## config.mk

```make
export PLATFORM = ihp-sg13g2
export DESIGN_NAME = base_vlat_pipe_flat
export DESIGN_NICKNAME = d
export VERILOG_FILES = /design/src/rtl/base_pkg.sv /design/src/rtl/base_vlat_pipe_if.sv /design/src/rtl/base_vlat_pipe_stage.sv /design/src/rtl/base_vlat_pipe.sv /design/src/flat_wrapper.sv
export SDC_FILE = /design/constraint.sdc
export NUM_CORES = 1
export LEC_CHECK = 0
export BUFFER_PORTS_ARGS = -buffer_cell sg13g2_buf_1
export CAP_MARGIN = 30
export CORE_AREA = 18 18 81 84
export CTS_CLUSTER_SIZE = 5
export DETAILED_ROUTE_END_ITERATION = 6
export DIE_AREA = 0 0 99 102
export HOLD_SLACK_MARGIN = 0.12
export PLACE_DENSITY_LB_ADDON = 0.08
export REMOVE_ABC_BUFFERS = 1
export SLEW_MARGIN = 20
export SYNTH_ARGS = -nofsm -noshare
export SYNTH_HDL_FRONTEND = slang
export SYNTH_HIERARCHICAL = 1
export SYNTH_SLANG_ARGS = --single-unit
```

## constraint.sdc

```tcl
create_clock -name clk -period 1.8 [get_ports clk]
set_clock_uncertainty 0.15 [all_clocks]
set_input_delay 0.18 -clock clk [delete_from_list [all_inputs] [get_ports clk]]
set_output_delay 0.18 -clock clk [all_outputs]
set_load 0.05 [all_outputs]
```

## src/rtl/base_pkg.sv

```systemverilog
// Shared helpers for the base pipeline blocks.
package base_pkg;

  // Bits needed to count 0..depth valid stages.
  function automatic int cnt_width(input int depth);
    return $clog2(depth + 32'sd1);
  endfunction

endpackage

```

## src/rtl/base_vlat_pipe_if.sv

```systemverilog
// Valid/ready beat interface for base_vlat_pipe, with flush and occupancy.
interface base_vlat_pipe_if
  import base_pkg::*;
#(
  parameter int width = 1,
  parameter int depth = 2
) ();
  localparam int cw = cnt_width(depth);

  logic             flush;
  logic             i_v;
  logic [width-1:0] i_d;
  logic             i_r;
  logic             o_v;
  logic [width-1:0] o_d;
  logic             o_r;
  logic [cw-1:0]    o_cnt;

  modport master (output flush, i_v, i_d, o_r, input i_r, o_v, o_d, o_cnt);
  modport slave  (input flush, i_v, i_d, o_r, output i_r, o_v, o_d, o_cnt);
endinterface

```

## src/rtl/base_vlat_pipe_stage.sv

```systemverilog
// One pipeline stage: valid bit plus data register with load enable and flush.
module base_vlat_pipe_stage #(
  parameter int               width = 1,
  parameter logic [width-1:0] rstv  = '0
) (
  input  logic             clk,
  input  logic             reset_n,
  input  logic             flush,
  input  logic             ld,
  input  logic             src_v,
  input  logic [width-1:0] src_d,
  output logic             v,
  output logic [width-1:0] d
);

  // Valid bit: cleared by flush, otherwise follows the source when advancing.
  always_ff @(posedge clk or negedge reset_n) begin
    if (!reset_n) begin
      v <= 1'b0;
    end else if (flush) begin
      v <= 1'b0;
    end else if (ld) begin
      v <= src_v;
    end
  end

  // Data only captures real beats so idle cycles do not toggle the register.
  always_ff @(posedge clk or negedge reset_n) begin
    if (!reset_n) begin
      d <= rstv;
    end else if (ld && src_v) begin
      d <= src_d;
    end
  end

endmodule

```

## src/rtl/base_vlat_pipe.sv

```systemverilog
// Depth-configurable valid/ready pipeline with bubble collapsing, flush and
// registered occupancy count.
module base_vlat_pipe
  import base_pkg::*;
#(
  parameter int               width = 1,
  parameter int               depth = 2,
  parameter logic [width-1:0] rstv  = '0
) (
  input logic             clk,
  input logic             reset_n,
  base_vlat_pipe_if.slave pif
);
  localparam int cw = cnt_width(depth);

  logic [depth-1:0] v_s;
  logic [depth-1:0] adv_s;
  logic [depth-1:0] nv_s;
  logic [depth-1:0] src_v_s;
  logic [width-1:0] d_s     [depth];
  logic [width-1:0] src_d_s [depth];
  logic [cw-1:0]    cnt_nxt_s;
  logic [cw-1:0]    cnt_r;

  // Ready chain: a stage advances unless it and everything below it is full
  // while the sink stalls.
  always_comb begin
    logic full_below;
    full_below = 1'b1;
    adv_s      = '0;
    for (int k = depth - 1; k >= 0; k--) begin
      full_below = full_below & v_s[k];
      adv_s[k]   = ~full_below | pif.o_r;
    end
  end

  for (genvar k = 0; k < depth; k++) begin : g_stage
    if (k == 0) begin : g_head
      assign src_v_s[k] = pif.i_v;
      assign src_d_s[k] = pif.i_d;
    end else begin : g_body
      assign src_v_s[k] = v_s[k-1];
      assign src_d_s[k] = d_s[k-1];
    end

    base_vlat_pipe_stage #(
      .width (width),
      .rstv  (rstv)
    ) u_stage (
      .clk     (clk),
      .reset_n (reset_n),
      .flush   (pif.flush),
      .ld      (adv_s[k] & ~pif.flush),
      .src_v   (src_v_s[k]),
      .src_d   (src_d_s[k]),
      .v       (v_s[k]),
      .d       (d_s[k])
    );
  end

  // Next-state valids mirror the stage update so the count tracks each edge.
  always_comb begin
    nv_s = '0;
    for (int k = 0; k < depth; k++) begin
      if (pif.flush) begin
        nv_s[k] = 1'b0;
      end else if (adv_s[k]) begin
        nv_s[k] = src_v_s[k];
      end else begin
        nv_s[k] = v_s[k];
      end
    end
  end

  // Population count of next-state valids.
  always_comb begin
    cnt_nxt_s = '0;
    for (int k = 0; k < depth; k++) begin
      cnt_nxt_s = cnt_nxt_s + cw'(nv_s[k]);
    end
  end

  // Occupancy register.
  always_ff @(posedge clk or negedge reset_n) begin
    if (!reset_n) begin
      cnt_r <= '0;
    end else begin
      cnt_r <= cnt_nxt_s;
    end
  end

  assign pif.i_r   = adv_s[0] & ~pif.flush & reset_n;
  assign pif.o_v   = v_s[depth-1];
  assign pif.o_d   = d_s[depth-1];
  assign pif.o_cnt = cnt_r;

endmodule

```

## src/flat_wrapper.sv

```systemverilog
// flat-port wrapper written by rule: the top's interface ports become plain ports
module base_vlat_pipe_flat import base_pkg::*;
#(
  parameter int               width = 1,
  parameter int               depth = 2,
  parameter logic [width-1:0] rstv  = '0
)
  (clk, reset_n, pif_flush, pif_i_v, pif_i_d, pif_o_r, pif_i_r, pif_o_v, pif_o_d, pif_o_cnt);
  base_vlat_pipe_if #(.width(width), .depth(depth)) pif_i ();
  input logic clk;
  input logic reset_n;
  input wire logic [$bits(pif_i.flush)-1:0] pif_flush;
  input wire logic [$bits(pif_i.i_v)-1:0] pif_i_v;
  input wire logic [$bits(pif_i.i_d)-1:0] pif_i_d;
  input wire logic [$bits(pif_i.o_r)-1:0] pif_o_r;
  output wire logic [$bits(pif_i.i_r)-1:0] pif_i_r;
  output wire logic [$bits(pif_i.o_v)-1:0] pif_o_v;
  output wire logic [$bits(pif_i.o_d)-1:0] pif_o_d;
  output wire logic [$bits(pif_i.o_cnt)-1:0] pif_o_cnt;
  assign pif_i.flush = pif_flush;
  assign pif_i.i_v = pif_i_v;
  assign pif_i.i_d = pif_i_d;
  assign pif_i.o_r = pif_o_r;
  assign pif_i_r = pif_i.i_r;
  assign pif_o_v = pif_i.o_v;
  assign pif_o_d = pif_i.o_d;
  assign pif_o_cnt = pif_i.o_cnt;
  base_vlat_pipe #(.width(width), .depth(depth), .rstv(rstv)) u_core (.clk(clk), .reset_n(reset_n), .pif(pif_i));
endmodule
```

## ihp-sg13g2_excerpts/config.mk

```make
# From ihp-sg13g2/config.mk (excerpt)
# The design's config.mk overrides what is set with ?=.
export DONT_USE_CELLS += \
sg13g2_lgcp_1 \
sg13g2_sighold \
sg13g2_slgcp_1 \
sg13g2_dfrbp_2
export CORE_MARGIN ?= 17.5
export PLACE_DENSITY ?= 0.65
export MIN_ROUTING_LAYER    ?= Metal2
export MAX_ROUTING_LAYER    ?= Metal5
```

## ihp-sg13g2_excerpts/tech.lef

```lef
# From ihp-sg13g2/lef/sg13g2_tech.lef (excerpt)
LAYER Metal1
  TYPE ROUTING ;
  DIRECTION HORIZONTAL ;
  PITCH 0.42 ;
  WIDTH 0.16 ;
END Metal1
LAYER Metal2
  TYPE ROUTING ;
  DIRECTION VERTICAL ;
  PITCH 0.48 ;
  WIDTH 0.20 ;
END Metal2
LAYER Metal3
  TYPE ROUTING ;
  DIRECTION HORIZONTAL ;
  PITCH 0.42 ;
  WIDTH 0.20 ;
END Metal3
LAYER Metal4
  TYPE ROUTING ;
  DIRECTION VERTICAL ;
  PITCH 0.48 ;
  WIDTH 0.20 ;
END Metal4
LAYER Metal5
  TYPE ROUTING ;
  DIRECTION HORIZONTAL ;
  PITCH 0.42 ;
  WIDTH 0.20 ;
END Metal5
# From ihp-sg13g2/lef/sg13g2_stdcell.lef (excerpt)
SITE CoreSite
  CLASS CORE ;
  SIZE 0.48 BY 3.78 ;
END CoreSite
```

## ihp-sg13g2_excerpts/setRC.tcl

```tcl
# From ihp-sg13g2/setRC.tcl (excerpt)
# Resistance in kohm and capacitance in pF, per um of wire. Final timing uses extracted values instead.
set_layer_rc -layer Metal2 -resistance 2.53519E-03 -capacitance 1.69121E-04
set_layer_rc -layer Metal3 -resistance 1.54329E-03 -capacitance 1.82832E-04
set_layer_rc -layer Metal4 -resistance 6.31424E-04 -capacitance 1.66454E-04
set_layer_rc -layer Metal5 -resistance 6.84051E-04 -capacitance 8.57431E-05
set_wire_rc -signal -resistance 2.07259E-03 -capacitance 1.73072E-04
set_wire_rc -clock -resistance 2.48603E-03 -capacitance 1.44812E-04
```

## ihp-sg13g2_excerpts/cells.lib

```liberty
/* Excerpt of the cell library that the flow read, with its values unchanged. Cells: for some kinds
   of gate, the type with the most total area after synthesis of run 1. It also covers part of the
   worst setup path after layout of run 1. Some of that path's arcs have their delay table, in full.
   Other cells, attributes and tables are omitted. */
/* ihp-sg13g2/lib/sg13g2_stdcell_typ_1p20V_25C.lib */
library (sg13g2_stdcell_typ_1p20V_25C) {
  delay_model : table_lookup;
  capacitive_load_unit (1,pf);
  leakage_power_unit : "1pW";
  time_unit : "1ns";
  voltage_unit : "1V";
  input_threshold_pct_fall : 50;
  input_threshold_pct_rise : 50;
  nom_temperature : 25;
  nom_voltage : 1.2;
  output_threshold_pct_fall : 50;
  output_threshold_pct_rise : 50;
  slew_lower_threshold_pct_fall : 20;
  slew_lower_threshold_pct_rise : 20;
  slew_upper_threshold_pct_fall : 80;
  slew_upper_threshold_pct_rise : 80;
  operating_conditions (sg13g2_stdcell_typ_1p20V_25C) {
    process : 1;
    temperature : 25;
    voltage : 1.2;
  }
  lu_table_template (TIMING_DELAY_7x7ds1) {
    variable_1 : input_net_transition;
    variable_2 : total_output_net_capacitance;
  }
  cell (sg13g2_a21oi_1) {
    area : 9.072;
    cell_leakage_power : 114.477;
    pin (Y) {
      direction : "output";
      function : "!((A1*A2)+B1)";
      max_capacitance : 0.3;
    }
    pin (A1) {
      direction : "input";
      capacitance : 0.00301392;
    }
    pin (A2) {
      direction : "input";
      capacitance : 0.00304949;
    }
    pin (B1) {
      direction : "input";
      capacitance : 0.00287829;
    }
  }
  cell (sg13g2_dfrbpq_1) {
    area : 48.9888;
    cell_leakage_power : 510.516;
    pin (Q) {
      direction : "output";
      function : "IQ";
      max_capacitance : 0.3;
    }
    pin (CLK) {
      direction : "input";
      capacitance : 0.00276968;
    }
    pin (D) {
      direction : "input";
      capacitance : 0.00141962;
    }
    pin (RESET_B) {
      direction : "input";
      capacitance : 0.00508666;
    }
    ff (IQ,IQN) {
      clear : "RESET_B'";
      clocked_on : "CLK";
      next_state : "D";
    }
  }
  cell (sg13g2_dlygate4sd3_1) {
    area : 16.3296;
    pin (X) {
      direction : "output";
      function : "A";
      max_capacitance : 0.3;
      timing () {
        related_pin : "A";
        timing_sense : positive_unate;
        timing_type : combinational;
        cell_fall (TIMING_DELAY_7x7ds1) {
          index_1 ("0.0186, 0.0966, 0.174, 0.3294, 0.6408, 1.263, 2.5074");
          index_2 ("0.001, 0.0234, 0.039, 0.0648, 0.108, 0.18, 0.3");
          values ( \
            "0.35893, 0.437052, 0.476526, 0.536837, 0.634141, 0.794506, 1.061", \
            "0.402075, 0.480173, 0.51913, 0.579847, 0.677245, 0.837373, 1.10383", \
            "0.438218, 0.516379, 0.555918, 0.616099, 0.71346, 0.873871, 1.14025", \
            "0.499116, 0.577275, 0.61644, 0.677031, 0.774362, 0.93469, 1.20117", \
            "0.593103, 0.671387, 0.710501, 0.770994, 0.868489, 1.02876, 1.29527", \
            "0.727564, 0.805561, 0.84478, 0.905353, 1.00285, 1.16316, 1.42966", \
            "0.90967, 0.988401, 1.02775, 1.08858, 1.18601, 1.34632, 1.61288" \
          );
        }
      }
    }
    pin (A) {
      direction : "input";
      capacitance : 0.00150175;
    }
  }
  cell (sg13g2_mux2_1) {
    area : 18.144;
    cell_leakage_power : 246.339;
    pin (X) {
      direction : "output";
      function : "(!S*A0)+(S*A1)";
      max_capacitance : 0.3;
    }
    pin (A0) {
      direction : "input";
      capacitance : 0.00278055;
    }
    pin (A1) {
      direction : "input";
      capacitance : 0.00288461;
    }
    pin (S) {
      direction : "input";
      capacitance : 0.00505031;
    }
  }
  cell (sg13g2_nand2b_1) {
    area : 9.072;
    cell_leakage_power : 128.618;
    pin (Y) {
      direction : "output";
      function : "!(!A_N*B)";
      max_capacitance : 0.3;
      timing () {
        related_pin : "A_N";
        timing_sense : positive_unate;
        timing_type : combinational;
        cell_rise (TIMING_DELAY_7x7ds1) {
          index_1 ("0.0186, 0.0966, 0.174, 0.3294, 0.6408, 1.263, 2.5074");
          index_2 ("0.001, 0.0234, 0.039, 0.0648, 0.108, 0.18, 0.3");
          values ( \
            "0.0520899, 0.117563, 0.161084, 0.23316, 0.35317, 0.5536, 0.887144", \
            "0.0854411, 0.151485, 0.195193, 0.267197, 0.387421, 0.587662, 0.921631", \
            "0.106475, 0.173123, 0.216762, 0.288729, 0.409, 0.609352, 0.943071", \
            "0.136113, 0.205001, 0.248552, 0.320037, 0.440378, 0.640785, 0.97438", \
            "0.176159, 0.251246, 0.294552, 0.365985, 0.48575, 0.68581, 1.01954", \
            "0.230913, 0.318409, 0.361631, 0.432675, 0.552261, 0.75204, 1.08467", \
            "0.301708, 0.409804, 0.456663, 0.529058, 0.649462, 0.848381, 1.18183" \
          );
        }
      }
    }
    pin (A_N) {
      direction : "input";
      capacitance : 0.00224218;
    }
    pin (B) {
      direction : "input";
      capacitance : 0.00302537;
    }
  }
}
```

-- Use of the excerpt's cells after synthesis of run 1
- instances and area (cell ; number ; area of all instances (um^2)):
    dfrbpq_1 ; 6 ; 293.9
    a21oi_1 ; 5 ; 45.4
    mux2_1 ; 2 ; 36.3
    nand2b_1 ; 3 ; 27.2
    other types (6) ; 9 ; 88.9
    all cells ; 25 ; 491.7

-- Worst setup path after layout of run 1, arc by arc
Extracted parasitics: loads include the wires, and delays are computed at the effective capacitance, not at the whole load.
- path kind: input to register
- arrival at the input port: 0.1800 ns
- arc by arc (cell ; timing arc ; transitions ; wire delay to the input (ns) ; slew at the input (ns) ; load capacitance (pF) ; arc delay (ns)):
    dlygate4sd3_1 ; A to X ; fall to fall ; 0.0000 ; 0.0000 ; 0.0029 ; 0.3552
    buf_1 ; A to X ; fall to fall ; 0.0000 ; 0.0366 ; 0.0269 ; 0.1233
    a21oi_1 ; B1 to Y ; fall to rise ; 0.0003 ; 0.0892 ; 0.0090 ; 0.1194
    nand2b_1 ; A_N to Y ; rise to rise ; 0.0000 ; 0.1057 ; 0.0041 ; 0.0971
    a21oi_1 ; A2 to Y ; rise to fall ; 0.0000 ; 0.0500 ; 0.0024 ; 0.0615
    dlygate4sd3_1 ; A to X ; fall to fall ; 0.0000 ; 0.0431 ; 0.0021 ; 0.3763
- arrival time: 1.3131 ns
- required time: 1.6794 ns
- path slack: 0.3663 ns

==> flow_summary_export.csv, run 1 <==
group,metric,value,unit
status,status,"finished clean",
timing,rsz0062_at_grt,"no",
cts,cts_buffer_depth,2,
synthesis,synth_top_area_share,59.8,%
layout,syn2layout_area_growth,30.3,%
setup_path,cp-start-kind,"primary input",
timing,fin_ws,366,ps
timing,finalMaxSlewViolations,0,
global_routing,grt_usage,1.56,%
layout,num_antenna_cells,0,
floorplanning,ioPinCount,11,
detailed_routing,routed_via_density,5.27,
synthesis,synthTopCellsByArea,"dfrbpq_1, a21oi_1, mux2_1",
detailed_routing,first_iter_violations,14,
detailed_routing,drc,0,
floorplanning,die_area,10100,um^2
cts,cts_resized,0,
detailed_routing,num_vias,216,
setup_path,required,1680,ps
cts,clk_pin_slew,40,ps
detailed_routing,wl_metal2,502,um
floorplanning,die_h,102,um
global_routing,grt_overflow,0,
placement,place_ws,731,ps
layout,nets,49,
layout,drive_gt1_share,14.6,%
cts,clock_sinks,6,
timing,setup_viol_count_final,0,
detailed_routing,drt_first_pass_iters,2,
synthesis,netlist_area,492,um^2
synthesis,synth_top_area_cell,"dfrbpq_1",
floorplanning,taps,0,
layout,fillers,311,
synthesis,synthCells,25,
placement,post-dp-hpwl,821,um
power_and_ir_drop,peakVddDrop,0.271,mV
setup_path,cp-end-kind,"register",
power_and_ir_drop,p_leak,0.209,uW
global_routing,grt_pass1_wl,1550,um
cts,cts_root_buf,"buf_2",
timing,slew_headroom,91.0,%
detailed_routing,dr_wl_metal4,1,um
timing,setup_tns,0,ps
cts,clk_latency,140,ps
cts,cts_tree,"done",
floorplanning,core_area,4010,um^2
power_and_ir_drop,p_per_area,486,nW/um^2
timing,period_needed,1430,ps
detailed_routing,wirelength,983,um
synthesis,syn_area_per_cell,19.7,um^2
placement,place.gp.congestion,0.470,
timing,drv_fanout,0,
timing,max_freq,697,MHz
floorplanning,num_rows,17,
setup_path,r2r_cells,5,
timing,tightestPinTransition,227,ps
setup_path,path_max_fanout,7,
setup_path,arrival,1310,ps
floorplanning,start_util,12.3,%
global_routing,grt_pass1_vias,245,
detailed_routing,ant_nets,0,
min_path,hold_class,"in -> reg",
global_routing,grt_max_degree,8,
global_routing,antenna_found_initial,0,
min_path,hold-path-cell-count,3,
placement,place.port_buffers,10,
cts,cts_max_level,1,
detailed_routing,metal3WireLength,479,um
synthesis,ys_ff_latch,6,
synthesis,ys_types,10,
detailed_routing,post_drt_wl_per_cell,24.0,um
job,maxCapViolCount,0,
floorplanning,die_w,99,um
timing,hold_viol,0,
timing,finalCritPeriodShare,79.7,%
cts,cts_buffers,3,
synthesis,ys_seq_area_share,59.8,%
setup_path,path_class,"in -> reg",
synthesis,ys_warn_count,6,
==> cell type report <==
cell class	count	area, um^2	area share [%]
multi-input cells	19	198	30.9
flip-flops and latches	6	294	45.9
clock buffers	3	27.2	4.25
repair buffers	13	122	19.0
==> per-layer routing <==
metal	vias up	global-route usage, %	share of wire, %
Metal3	2	2.64	49
Metal2	92	3.71	51
Metal4	0	0	0.10
Metal5	-	0	0
Metal1	122	-	-
==> logic make-up (layout without fill, tap and decap cells) <==
| group | count (synthesis) | count (layout) | synth area share [%] |
|---|---|---|---|
| flops | 6 | 6 | 59.8 |
| simple gates | 9 | 9 | 17.0 |
| xor+xnor | 1 | 1 | 2.95 |
| buf+inv | 0 | 16 | 0 |
| mux | 2 | 2 | 7.38 |
| compound gates | 7 | 7 | 12.9 |
==> flip-flops by register name, summed over array words and instances, names as in the netlist <==
signal,cells
u_core/g_stage.u_stage/d,2
u_core/g_stage.u_stage/v,2
u_core/pif.o_cnt,2
==> timing repair <==
item,CTS,global route
hold buffers,3,0
endpoints found under the hold margin,5,0
setup buffers,0,0
==> cells in the mapped netlist <==
| library cell | instances |
|---|---|
| nor2_1 | 2 |
| dfrbpq_1 | 6 |
| nand2_2 | 2 |
| nand2b_1 | 3 |
| mux2_1 | 2 |
| xor2_1 | 1 |
| nand2_1 | 1 |
| a21oi_1 | 5 |
| o21ai_1 | 2 |
| nor2b_2 | 1 |
==> cell usage in the layout (no fill, tap or decap), drive strengths merged <==
master       synthesis  final
nand2b               3      3
buf                  0     13
a21oi                5      5
xor2                 1      1
mux2                 2      2
dlygate4sd3          0      3
dfrbpq               6      6
o21ai                2      2
nand2                3      3
nor2b                1      1
nor2                 2      2
==> path summary, 6_finish.rpt <==
check / endpoint / slack, ps / from
max in group asynchronous: u_core/g_stage[1].u_stage/v / 1280 / reset_n
max: u_core/g_stage[0].u_stage/v / 370 / pif_flush
min in group asynchronous: u_core/g_stage[0].u_stage/d / 200 / reset_n
min reg2reg: u_core/g_stage[1].u_stage/d / 170 / u_core/g_stage[1].u_stage/d
min: u_core/pif.o_cnt[1] / 140 / pif_i_v
max reg2reg: u_core/g_stage[0].u_stage/v / 490 / u_core/g_stage[1].u_stage/v
==> worst max-delay path, stage by stage <==
cell	delay (ps)
dlygate4sd3_1	360
buf_1	120
a21oi_1	120
nand2b_1	100
a21oi_1	60
dlygate4sd3_1	380
==> where the power goes <==
| group | switching [uW] | total (uW) | internal, uW |
|---|---|---|---|
| Combinational | 30.0 | 47.8 | 17.9 |
| Clock | 27.9 | 60.8 | 32.6 |
| Sequential | 5.08 | 203 | 198 |
| Total | 62.9 | 311 | 248 |
==> through the flow <==
step | total power (uW) | cells | cell area, um^2 | hold WS, ps | util (%)
final | 311 | 41 | 640 | 137 | 16.0
after global routing | 324 | 41 | 640 | 169 | 16.0
after floorplan | 235 | 25 | 492 | 82.7 | -
after detailed placement | 250 | 35 | 564 | 159 | 14.1
after global placement | 250 | 35 | 564 | 158 | 14.1
after CTS | 314 | 41 | 640 | 138 | 16.0
No activity file was read; power rests on OpenSTA's default activity.
==> run 2: changes to the inputs <==
Settings changed: ABC_AREA from default to 1.
Clock period 1.8 ns to 1.4 ns, I/O delays scaled along.
==> run 2 against run 1 <==
  * Non-clock buffer count rose by 1
  * Setup slack lost 260 ps
  * Sequential share of layout area shrank 6.3 points
  * Register-to-register slack got worse by 380 ps
  * Count of clock-buffer cells in the layout did not move
  * Global-route usage is 0.26 points higher
  * Worst hold slack worse by 8.4 ps
  * Sequential cell count unchanged
  * Largest power group unchanged
==> flow_summary_export.csv, run 2 <==
group,metric,value,unit
status,status,"finished clean",
floorplanning,start_util,14.6,%
timing,period_needed,1290,ps
detailed_routing,drc,0,
cts,clk_latency,140,ps
synthesis,ys_ff_latch,6,
global_routing,grt_pass1_wl,1830,um
timing,tightestPinTransition,225,ps
placement,place.gp.congestion,0.467,
layout,nets,63,
detailed_routing,ant_nets,0,
synthesis,synth_ff_type,"dfrbpq_1",
floorplanning,die_h,102,um
cts,cts_root_buf,"buf_2",
synthesis,netlist_area,586,um^2
floorplanning,die_area,10100,um^2
power_and_ir_drop,pwr-share-comb,15.4,%
power_and_ir_drop,internal_power,313,uW
synthesis,synthCells,38,
synthesis,ys_types,13,
layout,num_antenna_cells,0,
job,maxCapViolCount,0,
detailed_routing,maxUsedRoutingLayer,"Metal3",
detailed_routing,dr_wl_metal4,0,um
placement,post-dp-hpwl,923,um
timing,finalMaxSlewViolations,0,
synthesis,synth.most_common_cell,"nand2_1",
layout,drive_gt1_share,30.9,%
power_and_ir_drop,seqPwrFrac,65.0,%
min_path,hold_class,"in -> reg",
global_routing,grt_max_degree,8,
power_and_ir_drop,clkPwrFrac,19.6,%
synthesis,synth_top_area_cell,"dfrbpq_1",
synthesis,syn_area_per_cell,15.4,um^2
layout,stdcell_count,55,
timing,setup_viol_count_final,0,
cts,cts_setup_buffers,0,
layout,layout.cells.most_common_list,"buf_1, nand2_1, dfrbpq_1",
cts,clock_sinks,6,
power_and_ir_drop,peakVddDrop,1.02,mV
setup_path,reg2reg_from,"u_core/g_stage[0].u_stage/v",
detailed_routing,drt_first_pass_iters,2,
cts,cts_max_level,1,
global_routing,grt_usage,1.83,%
power_and_ir_drop,p_leak,0.203,uW
placement,dpl.cell_count,49,
timing,max_freq,773,MHz
power_and_ir_drop,p_sw,81.1,uW
synthesis,synth_top_area_share,50.2,%
detailed_routing,metal3WireLength,502,um
synthesis,ys_seq_area_share,50.2,%
floorplanning,ioPinCount,11,
placement,placed_area,666,um^2
setup_path,path_class,"reg -> reg",
timing,setup_tns,0,ps
layout,fillers,309,
detailed_routing,num_vias,277,
layout,final_core_util,18.5,%
synthesis,ys_warn_count,6,
cts,cts_buffers,3,
detailed_routing,post_drt_wl_per_cell,20.1,um
timing,rsz0062_at_grt,"no",
setup_path,arrival,1170,ps
timing,hold_viol,0,
setup_path,cp-start-kind,"register",
timing,drv_fanout,0,
power_and_ir_drop,switching_share,20.6,%
timing,finalCritPeriodShare,92.4,%
global_routing,grt_overflow,0,
power_and_ir_drop,p_per_area,531,nW/um^2
cts,clk_pin_slew,40,ps
setup_path,path_max_fanout,5,
floorplanning,die_w,99,um
setup_path,cp-end-kind,"register",
layout,fin_area,742,um^2
detailed_routing,first_iter_violations,4,
cts,cts_resized,0,
cts,cts_buffer_depth,2,
placement,place.port_buffers,10,
layout,syn2layout_area_growth,26.6,%
layout,final_common_cell,"buf_1",
cts,ctsHoldBuffers,3,
detailed_routing,wirelength,1110,um
setup_path,required,1280,ps
global_routing,antenna_found_initial,0,
cts,cts_tree,"done",
timing,hold_ws,128,ps
floorplanning,num_rows,17,
global_routing,grt_pass1_vias,307,
setup_path,startpoint,"u_core/g_stage[0].u_stage/v",
floorplanning,core_area,4010,um^2
detailed_routing,wl_metal2,604,um
synthesis,synthTopCellsByArea,"dfrbpq_1, nand2_1, nand2_2",
floorplanning,taps,0,
synthesis,synth_commonest_cells,"nand2_1, dfrbpq_1, nand2_2, nor2_2, nand3_1",
timing,slew_headroom,91.0,%
min_path,hold_start,"pif_flush",
detailed_routing,routed_via_density,5.04,
## run 2: cell types whose count changed in the layout (fill, tap and decap cells not counted), moves of 2 or more
cell | previous run | this run
inv_2 | 0 | 2
nand2_1 | 1 | 8
nor2_2 | 0 | 5
nand3_1 | 0 | 4
inv_1 | 0 | 2
nand2b_1 | 3 | 0
a21oi_1 | 5 | 1
nor2_1 | 2 | 0
mux2_1 | 2 | 0
nand2_2 | 2 | 5
o21ai_1 | 2 | 0
## run 2: cells by family after synthesis
kind of cell           after synthesis  share of synthesized area, %
AND/OR/NAND/NOR                     25                          39.6
AO/OA/AOI/OAI                        2                          4.02
buffers and inverters                5                          6.19
flip-flops                           6                          50.2
## run 2: layout make-up
type / count / area, um^2 / area share, %
Clock buffer: 3 / 27.2 / 3.67
Timing Repair Buffer: 14 / 129 / 17.4
Inverter: 5 / 36.3 / 4.89
Sequential cell: 6 / 294 / 39.6
Multi-Input combinational cell: 27 / 256 / 34.5
## run 2: through the flow
step / power [uW] / worst slack, ps
floorplan: 296 / 330
global placement: 317 / 309
detailed placement: 316 / 298
CTS: 399 / 113
global route: 416 / 7.17
finish: 394 / 107
## run 2: power by group through the flow
stage                     sequential [uW]  combinational, uW  clock, uW
after global placement                259               57.5          0
after CTS                             256               62.2       80.7
after global routing                  257               66.6       91.9
after floorplan                       275               20.7          0
after detailed placement              259               57.5          0
final                                 256               60.5       77.3
## run 2: per-layer routing
layer,up-vias,global-route usage (%)
Metal2,118,4.61
Metal5,-,0
Metal4,0,0
Metal1,159,-
Metal3,0,2.86
## run 2: final timing paths
path | slack (ps) | cells past startpoint | to
max | 110 | 6 | u_core/g_stage[0].u_stage/d
min | 130 | 4 | u_core/g_stage[0].u_stage/v
max reg2reg | 110 | 6 | u_core/g_stage[0].u_stage/d
min reg2reg | 130 | 2 | u_core/g_stage[1].u_stage/d
max in group asynchronous | 910 | 1 | u_core/pif.o_cnt[1]
min in group asynchronous | 170 | 1 | u_core/g_stage[1].u_stage/d
## run 2: critical path, stage by stage, from the launching register on
cell	delay [ps]
dfrbpq_1	220
inv_1	100
nor2_2	70
nor2_2	120
nand3_1	90
dlygate4sd3_1	400
nand2_1	40
